File: src/rtl/bcd_seq_if.sv
// Handshake bundle for the sequential binary-to-BCD converter.
// Both sides use valid/ready: a transfer happens on a rising clk edge where
// valid and ready are both high; the source holds its data and valid stable
// until that edge, and ready may be high without valid.
interface bcd_seq_if #(
    parameter int IN_WIDTH = 16,
    parameter int DIGITS   = 5
);
    logic                  in_valid;
    logic                  in_ready;
    logic [IN_WIDTH-1:0]   in;
    logic                  out_valid;
    logic                  out_ready;
    logic [4*DIGITS-1:0]   bcd;
    logic                  overflow;
    logic                  sign;

    // Producer of binary words and consumer of BCD results
    modport master (
        output in_valid, in, out_ready,
        input  in_ready, out_valid, bcd, overflow, sign
    );

    // The converter itself
    modport slave (
        input  in_valid, in, out_ready,
        output in_ready, out_valid, bcd, overflow, sign
    );
endinterface

File: src/rtl/bcd_seq.sv
// Sequential double-dabble binary-to-BCD converter, one input bit per clock.
// IDLE accepts a word, SHIFT runs IN_WIDTH add-3/shift steps, DONE holds the
// result until the consumer takes it. Digits that do not fit are dropped and
// flagged by overflow; the kept digits are value mod 10^DIGITS.
// Optional macro BCD_SIGNED_EN: treat in as two's complement, convert |in|
// and report the sign; without it sign is tied low.
module bcd_seq #(
    parameter int IN_WIDTH = 16,
    parameter int DIGITS   = 5
) (
    input  logic       clk,
    input  logic       rst_n,
    bcd_seq_if.slave   bus,
    output logic [1:0] dbg_state
);
    localparam int CW = $clog2(IN_WIDTH + 1);

    typedef enum logic [1:0] {
        IDLE  = 2'd0,
        SHIFT = 2'd1,
        DONE  = 2'd2
    } state_t;

    state_t              state;
    logic [IN_WIDTH-1:0] shreg;
    logic [4*DIGITS-1:0] digits;
    logic [4*DIGITS-1:0] adj;
    logic [CW-1:0]       cnt;
    logic                ovf_q;
    logic                out_valid_q;
    logic                in_ready_q;
    logic [IN_WIDTH-1:0] load_val;

    // Add-3 correction for every digit in parallel, from the pre-adjust values
    always_comb begin
        adj = '0;
        for (int d = 0; d < DIGITS; d++) begin
            adj[4*d +: 4] = (digits[4*d +: 4] >= 4'd5) ? digits[4*d +: 4] + 4'd3
                                                       : digits[4*d +: 4];
        end
    end

`ifdef BCD_SIGNED_EN
    logic sign_q;

    // Magnitude of the two's complement word; the most negative value maps
    // to 2^(IN_WIDTH-1), which still fits as an unsigned IN_WIDTH-bit number
    always_comb begin
        load_val = bus.in[IN_WIDTH-1] ? (~bus.in + 1'b1) : bus.in;
    end

    // Sign is captured at acceptance and held with the result
    always_ff @(posedge clk or negedge rst_n) begin
        if (!rst_n) begin
            sign_q <= 1'b0;
        end else if (state == IDLE && bus.in_valid) begin
            sign_q <= bus.in[IN_WIDTH-1];
        end
    end

    assign bus.sign = sign_q;
`else
    // Unsigned input: load the word as-is
    always_comb begin
        load_val = bus.in;
    end

    assign bus.sign = 1'b0;
`endif

    // Control FSM and datapath: accept, shift IN_WIDTH times, hold result
    always_ff @(posedge clk or negedge rst_n) begin
        if (!rst_n) begin
            state       <= IDLE;
            shreg       <= '0;
            digits      <= '0;
            cnt         <= '0;
            ovf_q       <= 1'b0;
            out_valid_q <= 1'b0;
            in_ready_q  <= 1'b1;
        end else begin
            case (state)
                IDLE: begin
                    if (bus.in_valid) begin
                        shreg      <= load_val;
                        digits     <= '0;
                        ovf_q      <= 1'b0;
                        cnt        <= '0;
                        in_ready_q <= 1'b0;
                        state      <= SHIFT;
                    end
                end
                SHIFT: begin
                    digits <= {adj[4*DIGITS-2:0], shreg[IN_WIDTH-1]};
                    shreg  <= {shreg[IN_WIDTH-2:0], 1'b0};
                    if (adj[4*DIGITS-1]) begin
                        ovf_q <= 1'b1;
                    end
                    cnt <= cnt + 1'b1;
                    if (cnt == CW'(IN_WIDTH - 1)) begin
                        out_valid_q <= 1'b1;
                        state       <= DONE;
                    end
                end
                DONE: begin
                    if (bus.out_ready) begin
                        out_valid_q <= 1'b0;
                        in_ready_q  <= 1'b1;
                        state       <= IDLE;
                    end
                end
                default: begin
                    out_valid_q <= 1'b0;
                    in_ready_q  <= 1'b1;
                    state       <= IDLE;
                end
            endcase
        end
    end

    assign bus.bcd       = digits;
    assign bus.overflow  = ovf_q;
    assign bus.out_valid = out_valid_q;
    assign bus.in_ready  = in_ready_q;
    assign dbg_state     = state;
endmodule

File: src/flat_wrapper.sv
// flat-port wrapper written by rule: the top's interface ports become plain ports
module bcd_seq_flat 
#(
    parameter int IN_WIDTH = 16,
    parameter int DIGITS   = 5
)
  (clk, rst_n, dbg_state, bus_in_valid, bus_in, bus_out_ready, bus_in_ready, bus_out_valid, bus_bcd, bus_overflow, bus_sign);
  bcd_seq_if #(.IN_WIDTH(IN_WIDTH), .DIGITS(DIGITS)) bus_i ();
  input  logic clk;
  input  logic rst_n;
  output logic [1:0] dbg_state;
  input wire logic [$bits(bus_i.in_valid)-1:0] bus_in_valid;
  input wire logic [$bits(bus_i.in)-1:0] bus_in;
  input wire logic [$bits(bus_i.out_ready)-1:0] bus_out_ready;
  output wire logic [$bits(bus_i.in_ready)-1:0] bus_in_ready;
  output wire logic [$bits(bus_i.out_valid)-1:0] bus_out_valid;
  output wire logic [$bits(bus_i.bcd)-1:0] bus_bcd;
  output wire logic [$bits(bus_i.overflow)-1:0] bus_overflow;
  output wire logic [$bits(bus_i.sign)-1:0] bus_sign;
  assign bus_i.in_valid = bus_in_valid;
  assign bus_i.in = bus_in;
  assign bus_i.out_ready = bus_out_ready;
  assign bus_in_ready = bus_i.in_ready;
  assign bus_out_valid = bus_i.out_valid;
  assign bus_bcd = bus_i.bcd;
  assign bus_overflow = bus_i.overflow;
  assign bus_sign = bus_i.sign;
  bcd_seq #(.IN_WIDTH(IN_WIDTH), .DIGITS(DIGITS)) u_core (.clk(clk), .rst_n(rst_n), .bus(bus_i), .dbg_state(dbg_state));
endmodule
File: config.mk
export PLATFORM = asap7
export DESIGN_NAME = bcd_seq_flat
export DESIGN_NICKNAME = d
export VERILOG_FILES = /design/src/rtl/bcd_seq_if.sv /design/src/rtl/bcd_seq.sv /design/src/flat_wrapper.sv
export SDC_FILE = /design/constraint.sdc
export NUM_CORES = 1
export LEC_CHECK = 0
export CORE_UTILIZATION = 45
export CORNER = BC
export DETAILED_ROUTE_END_ITERATION = 6
export DONT_BUFFER_PORTS = 1
export PLACE_DENSITY = 0.69
export SLEW_MARGIN = 20
export SYNTH_ARGS = -nofsm -noshare
export SYNTH_HDL_FRONTEND = slang
export SYNTH_SLANG_ARGS = --single-unit
File: constraint.sdc
# times in ps, capacitances in fF
create_clock -name clk -period 350 [get_ports clk]
set_clock_uncertainty 10 [all_clocks]
set_input_delay 17.5 -clock clk [delete_from_list [all_inputs] [get_ports clk]]
set_output_delay 17.5 -clock clk [all_outputs]
set_load 2 [all_outputs]
==> results of run 1 <==
-- critical path: cells and delay by family (launching register included) --
kind | cells | cell delay [ps]
flops | 1 | 55
compound gates | 3 | 83
buf+inv | 2 | 62
-- final timing paths --
kind,end,slack (ps),start,cells past startpoint
max,u_core.cnt[1],117,u_core.dbg_state[1],5
min,u_core.shreg[8],1,bus_in[8],5
max reg2reg,u_core.cnt[1],117,u_core.dbg_state[1],5
min reg2reg,u_core.bus.bcd[0],28,u_core.shreg[15],1
max in group asynchronous,u_core.bus.in_ready,267,rst_n,2
min in group asynchronous,u_core.shreg[1],3,rst_n,2
-- flip-flops by register name, summed over array words and instances, names as in the netlist --
name,cells
u_core.cnt,5
u_core.bus.out_valid,1
u_core.bus.in_ready,1
u_core.bus.overflow,1
u_core.shreg,16
u_core.bus.bcd,20
u_core.dbg_state,2
-- per-stage QoR --
| stage | worst slack (ps) | area, um^2 | std cells | power [mW] |
|---|---|---|---|---|
| finish | 117 | 44.1 | 415 | 1.18 |
| global route | 111 | 44.1 | 415 | 1.22 |
| CTS | 121 | 43.9 | 413 | 1.18 |
| detailed placement | 128 | 39.9 | 362 | 1.04 |
| global placement | 128 | 39.9 | 362 | 1.04 |
| floorplan | 183 | 39.7 | 311 | 1.02 |
-- synth_stat cells --
cell / number / share of area
NAND2x1: 8 / 0.019
TIEHIx1: 1 / 0.0012
BUFx12f: 1 / 0.0070
AO21x1: 26 / 0.060
OA211x2: 20 / 0.062
INVx1: 48 / 0.056
AOI22x1: 1 / 0.0039
AOI211x1: 1 / 0.0046
AOI21x1: 17 / 0.053
OA21x2: 4 / 0.011
OAI21x1: 4 / 0.012
BUFx3: 3 / 0.0070
TIELOx1: 1 / 0.0012
NOR2x1: 11 / 0.026
DFFASRHQNx1: 46 / 0.46
XNOR2x2: 5 / 0.021
OAI22x1: 2 / 0.0077
BUFx2: 8 / 0.015
AND4x1: 5 / 0.014
BUFx4f: 1 / 0.0031
OR3x2: 1 / 0.0027
AO221x1: 5 / 0.019
INVx4: 1 / 0.0023
AO22x1: 2 / 0.0070
INVx3: 1 / 0.0019
OR3x1: 17 / 0.039
AO32x1: 14 / 0.043
BUFx6f: 5 / 0.019
AND2x4: 1 / 0.0039
AND2x2: 2 / 0.0046
OR4x1: 4 / 0.011
-- cells by family (layout without fill, tap and decap cells) --
kind of cell    after synthesis  in the layout
buf+inv                      68            106
other cells                   2             47
xor+xnor                      5              5
flops                        46             46
simple gates                 49             49
compound gates               96             96
-- repair_timing --
item | in CTS | in global routing
hold buffers | 43 | 2
endpoints found under the hold margin | 68 | 2
endpoints found under the setup margin | 0 | 0
-- power by group through the flow --
| stage | registers [mW] | clock network, mW | logic, mW |
|---|---|---|---|
| finish | 0.437 | 0.119 | 0.621 |
| global route | 0.444 | 0.127 | 0.649 |
| CTS | 0.436 | 0.120 | 0.620 |
| detailed placement | 0.442 | 0 | 0.601 |
| global placement | 0.440 | 0 | 0.596 |
| floorplan | 0.419 | 0 | 0.604 |
-- layout make-up --
type                    instances  area, um^2
repair buffers                 48        3.54
clock buffers                   8       0.846
fillers                       411        37.3
flip-flops and latches         46        17.4
tie cells                      47        2.06
inverters                      50        2.26
multi-input cells             150        16.0
well taps                      66        1.92
-- routing by layer --
metal | GRT usage | part of all wire | vias to the layer above
M7 | 0 | 0 | -
M6 | 0 | 0 | 0
M5 | 0.0251 | 0.047 | 0
M4 | 0.0278 | 0.099 | 38
M3 | 0.149 | 0.50 | 163
M2 | 0.158 | 0.36 | 1542
M1 | - | - | 1040
==> summary by stage, run 1 <==
Final layout
Compared with the post-synthesis result, the final layout area differs by 16.8%. The share of final-layout standard cells stronger than drive strength 1 is 0.261. The final layout contains 368 nets.

0 antenna diodes ended up in the layout. The library cells used most frequently in the layout, excluding fill and tap cells, are 51 x BUFx2, 48 x INVx1, 46 x DFFASRHQNx1, 46 x TIEHIx1, 26 x AO21x1. Measured on the finished design, the core utilization comes to 0.542. The most common library cell in the layout ignoring fill and taps is BUFx2.

Routing
Dividing the detail-routed wire length by the instance count gives 1.75 um. The length of the first detailed-routing pass in iterations is 4. After detailed routing, the number of remaining DRC violations is 0. In the detailed route, the total length drawn on M4 is 72 um.

The M3 routed wirelength is 359 um. The total detailed-routing wirelength is 725 um. The initial DRC count is 71. Summing over every cut layer, the via total after detailed routing is 2,783. The sum of routed wire segments on M2 is 259 um. The via-per-instance ratio is 6.71. The remaining antenna violation count after routing is 0.

Timing
The period utilization is 0.666. The max-slew violation total from the final report was 0. The worst hold slack is 1.49 ps. The final critical delay including setup and external delays is 233 ps. Setup repair after global routing left no endpoint under its margin. For the pin with the worst max-slew slack, the measured transition is 148 ps. Setup violations remaining at the end of the flow were counted as 0. Measured against its own limit, the worst slew margin works out to 0.536. Summed over all failing endpoints, the final setup total negative slack is 0 ps. The highest clock rate is 4290 MHz. The number of failing hold endpoints at the final stage came to 0.

Logic synthesis
Of the total synthesized cell area, the portion taken by full adders, half adders and majority gates is 0. The area fraction in compound gates after synthesis came to 0.284. The cell area that synthesis handed to floorplanning was 37.7 um^2. Of the total synthesized cell area, the portion taken by XOR and XNOR cells is 0.0213.

The count of cell types in the netlist is 31. For this run, the number of Yosys warnings is 1. The average size of a mapped cell is 0.142 um^2. The count of mapped cells out of synthesis is 266. The simple-gate area share of the yosys netlist is 0.119.

Of the synthesized area, sequential elements account for 0.462. The combinational family with the most area after synthesis is compound AO/OA/AOI/OAI gates. Synthesis inferred 46 register bits.

Clocking
In this run the number of H-tree levels came out at 2. The worst-skew pair later-pin latency is 41 ps. The sink count of the clock tree is 46. The clock tree from TritonCTS is done. Clock tree synthesis inserted a total of 5 buffers. The post-CTS setup repair buffer count is 0. The maximum count of clock buffers along a single path is 2. The CTS root buffer is BUFx2.

In this run, post-CTS repair resized a total of 0 instances. The clock-pin slew on the worst setup and hold paths is 30 ps.

Hold path
In this run the worst hold path is classified as in2reg.

Floorplan
The initial cell density of the core is 0.464. The die covers 124 um^2. The I/O pin count is 46. The region available for standard cell placement spans 81.3 um^2. The standard-cell row count is 33.

The floorplan step set the die height to 11.2 um. The die span in x is 11.2 um.

Power
The share of total power dissipated in the clock network is 0.101. Dividing total power by cell area gives a power density of 26,700 mW/mm^2. Of the total power, combinational logic draws 0.528.

The switching power total is 486 uW. The worst voltage drop across the vdd grid is 4.97 mV. The switching share of power is 0.413.

The fraction of power consumed by sequential logic is 0.371. The internal power of the cells totals 690 uW. The leakage dissipation is 18.9 nW.

Outcome
The flow ran to the end, and the final reports show no timing, DRC or antenna violations.

Worst setup path
Among all stages on the critical path, the largest delay is contributed by DFFASRHQNx1. The worst setup path is of the reg2reg kind. STA classifies the critical path startpoint as a register. The largest stage delay on the critical path is 55 ps.

The critical path capture point type is a register. Along the worst path, the maximum fanout reaches 22. Data on the critical path is required at its endpoint by 368 ps. At the worst endpoint, the arrival time is 251 ps. Walking the worst path, the cells encountered are INVx4 -> AO21x1 -> BUFx3 -> AO21x1 -> OA21x2. The library cell appearing most often on the critical path is AO21x1.

Placed design
The count of buffers inserted at the top-level ports is 0. The placer congestion estimate is 0.503. The post-detailed-placement half-perimeter wirelength is 479 um.

GRT
The aggregate global routing overflow is 0. The first global-routing pass estimated 1.19 mm of wire. The maximum number of pins on one net before global-route repair is 47. The number of global-route vias before repair is 2,570. In the global route stage, overall resource usage came out at 0.0735.

Job
Across the run, the number of max-cap violations was 0.
No activity file was read; power rests on OpenSTA's default activity.
==> run 2, diff against run 1 <==
ABC_AREA = 1   (was not set)
clock period = 230 ps   (was 350 ps; I/O delays follow)
==> summary by stage, run 2 <==
Routing
The count of unresolved DRC violations after routing was 0 (unchanged). The M3 routed wirelength is 357 um (-0.56%). The total vias in the final route is 2,740 (-1.5%).

The length of the first detailed-routing pass in iterations is 2 (-2). The initial DRC count came to 26 (-63%). The via-per-instance ratio is 5.97 (-11%). The remaining antenna violation count after routing came to 0 (unchanged). The total detailed-routing wirelength is 722 um (-0.41%). The routed wire length per instance is 1.57 um (-10%). The top routing layer in use is M5. The sum of routed wire segments on M2 was 279 um (+7.7%). The wire length on M4 is 60 um (-17%).

Placed design
The count of buffers inserted at the top-level ports is 0 (unchanged). The placer congestion estimate came to 0.544 (+8.2%). The post-detailed-placement cell area was 43.6 um^2 (+9.1%). The post-detailed-placement half-perimeter wirelength is 475 um (-0.73%).

GRT
The combined global-route utilization of all metal layers came to 0.0675 (-0.00602). The maximum number of pins on one net before global-route repair is 46 (-2.1%). The aggregate global routing overflow was 0 (unchanged). The first-pass GRT wire length is 1.21 mm (+1.0%).

The number of global-route vias before repair was 2,632 (+2.4%).

Clocking
The clock-pin slew on the worst setup and hold paths is 31 ps (about the same). The maximum count of clock buffers along a single path is 2 (unchanged). The count of H-tree levels built during CTS came to 2 (unchanged). The sink count of the clock tree is 46 (unchanged). The number of gates resized after CTS is 0 (unchanged).

The total CTS buffers was 5 (unchanged). The CTS root buffer is BUFx2. The clock tree from TritonCTS is done. The worst-skew pair later-pin latency is 41 ps (about the same).

Floorplan
The die span in x came to 11.6 um (+4.1%). The height of the die came to 11.6 um (+4.1%). The standard-cell row count is 35 (+6.1%). The initial cell density of the core is 0.461 (-0.00319).

The placeable core area is 90.3 um^2 (+11%). The die area is 135 um^2 (+8.4%). The I/O pin count is 46 (unchanged).

Logic synthesis
The count of cell types in the netlist is 28 (-9.7%). The adder-cell share of the synthesized area was 0 (unchanged). The average size of a mapped cell is 0.147 um^2 (+3.7%). The top-area cell type share of the netlist area is 0.419 (-0.0432). In the synthesized netlist the dominant register cell turns out to be DFFASRHQNx1. In the synthesized netlist, the cells that appear most often are 46 x DFFASRHQNx1, 35 x NAND2x1, 32 x INVx1. The count of mapped cells out of synthesis was 283 (+6.4%). The summed instance area of the synthesized netlist came to 41.6 um^2 (+10%). The number of synthesized register bits came to 46 (unchanged). The simple-gate area share of the yosys netlist is 0.206 (+0.0869). The area fraction in compound gates after synthesis is 0.232 (-0.0514). Among all cell types in the netlist, the one instantiated most often is DFFASRHQNx1. By area, the combinational part of the netlist is dominated by compound AO/OA/AOI/OAI gates. After synthesis, the cell types taking the most area are DFFASRHQNx1 42%, OAI21x1 7.8%, NAND2x1 7.4%. The fraction of registers with async set or reset after synthesis is 1.00 (unchanged). Summed over all instances, the cell type with the most area after synthesis is DFFASRHQNx1. The part of the Yosys area used for sequential elements is 0.419 (-0.0432).

The xor/xnor cell area share of the yosys netlist is 0.0424 (+0.0211). The number of synthesis warnings is 1 (unchanged).

Final layout
The share of final-layout standard cells stronger than drive strength 1 is 0.314 (+0.0529). The library cell used most frequently in the layout, excluding fill and tap cells, is BUFx2. The number of antenna cells inserted came to 0 (unchanged). The final non-filler cell area is 49.7 um^2 (+13%). In the layout the commonest cells are 73 x BUFx2, 46 x DFFASRHQNx1, 46 x TIEHIx1. The layout overhead on the synthesized area is 19.5%. The number of inserted filler cells in the final layout is 484 (+18%).

The flip-flop count of the largest register, all copies and words added is 20 (unchanged). The number of nets in the final layout is 408 (+11%).

Power
The overall power after layout is 2.28 mW (+94%). The power density over cell area was 45,800 mW/mm^2 (+71%). The worst voltage drop across the vdd grid is 10.9 mV (+120%). The leakage dissipation was 24.1 nW (+28%).

Worst setup path
The type of element launching the critical path is a register. In this run the critical register-to-register path is launched from u_core.dbg_state[0]. The arrival time at the worst endpoint is 232 ps (-20 ps). The maximum fanout encountered on the critical timing path is 20 (-9.1%). Counting stages on the worst path, the most repeated cell is BUFx2. The critical path required time came to 250 ps (-118 ps).

The largest stage delay on the critical path is 59 ps (+4 ps). The category of the most critical setup path is reg2reg. The internal reg-to-reg setup slack was 18 ps (-99 ps). In this design, the largest share of critical-path delay is due to buffers and inverters. The cell depth of the worst setup path is 9 (+4). The worst setup path is captured at a register.

The combined buffer and inverter count along the critical path is 5 (+3). The cell with the biggest individual delay on the critical path is DFFASRHQNx1. The endpoint identified for the worst register-to-register timing path is u_core.shreg[9].

The signal on the critical path passes through INVx5 -> NAND2x2 -> BUFx6f -> NAND2x1 -> BUFx2 -> OAI21x1 -> BUFx2 -> AO21x1 -> BUFx2. The worst reg-to-reg path cell count is 9 (+4).

Timing
The transition time at the pin with the least slew margin is 178 ps (+29.4 ps). The setup-violating endpoint count in the final report is 0 (unchanged). The highest clock rate is 4720 MHz (+10%). The final critical delay including setup and external delays is 212 ps (-21.5 ps). Setup repair after global routing left no endpoint under its margin. The headroom to the max-slew limit is 0.445 (-0.0918). The number of failing hold endpoints at the final stage is 0 (unchanged). The total negative slack for setup checks is 0 ps (unchanged). The period utilization is 0.920 (+0.254). The max-slew violation total from the final report is 0 (unchanged).

Job
The max-cap violation count is 0 (unchanged).

Hold path
The worst hold path belongs to the class in2async.

Outcome
The run finished with clean final reports.
run 2: changes by cell type in the layout (fill, tap and decap cells not counted), moves of 14 or more:
cell,delta
NAND2x1,+27
OAI21x1,+24
BUFx2,+22
OA211x2,-20
INVx1,-16
OR3x1,-16
AO21x1,-14
AO32x1,-14
NOR2x1,+14
run 2: power by group:
part	internal [mW]	switching (mW)	total [mW]
clock network	0.0841	0.0973	0.181
logic	0.638	0.757	1.40
registers	0.504	0.195	0.699
run 2: layout make-up:
| class | instances | area [um^2] | area share |
|---|---|---|---|
| Sequential cell | 46 | 17.4 | 0.351 |
| Multi-Input combinational cell | 178 | 20.0 | 0.402 |
| Tap cell | 70 | 2.04 | 0.0410 |
| Tie cell | 47 | 2.06 | 0.0413 |
| Timing Repair Buffer | 75 | 5.70 | 0.115 |
| Inverter | 35 | 1.66 | 0.0334 |
| Clock buffer | 8 | 0.846 | 0.0170 |
run 2: cell families after synthesis:
family          count (synthesis)
flops                          46
buf+inv                        57
other cells                     2
xor+xnor                       11
compound gates                 84
simple gates                   83
run 2: metal layers:
metal / vias up / track usage
M1: 1063 / -
M2: 1524 / 0.144
M6: 0 / 0
M3: 125 / 0.139
M7: - / 0
M4: 28 / 0.0275
M5: 0 / 0.0190
run 2: worst reg2reg max path, delay by kind of cell, from the launching register on:
family          cells  stage delay, ps
simple gates        2              31
compound gates      2              18
buf+inv             5              84
flops               1              59
run 2: worst max path at each step:
stage                              startpoint                to
final                     u_core.dbg_state[0]   u_core.shreg[9]
after global routing      u_core.dbg_state[0]   u_core.shreg[9]
after CTS                 u_core.dbg_state[0]  u_core.shreg[10]
after detailed placement  u_core.dbg_state[0]     u_core.cnt[4]
after global placement    u_core.dbg_state[0]     u_core.cnt[4]
after floorplan           u_core.dbg_state[0]  u_core.shreg[15]
run 2: timing repair:
action,4_1_cts,5_1_grt
endpoints found under the setup margin,0,2
endpoints found under the hold margin,73,1
setup buffers,0,5
hold buffers,66,1
run 2: stage by stage:
step | setup WS, ps | utilization | instances | hold WS (ps)
floorplan | 62.4 | - | 328 | -24.3
global placement | 39.9 | 0.482 | 379 | -14.5
detailed placement | 37.5 | 0.482 | 379 | -14.4
CTS | 3.37 | 0.545 | 453 | 0.101
global route | 10.5 | 0.551 | 459 | 1.35
finish | 18.3 | 0.551 | 459 | 2.97
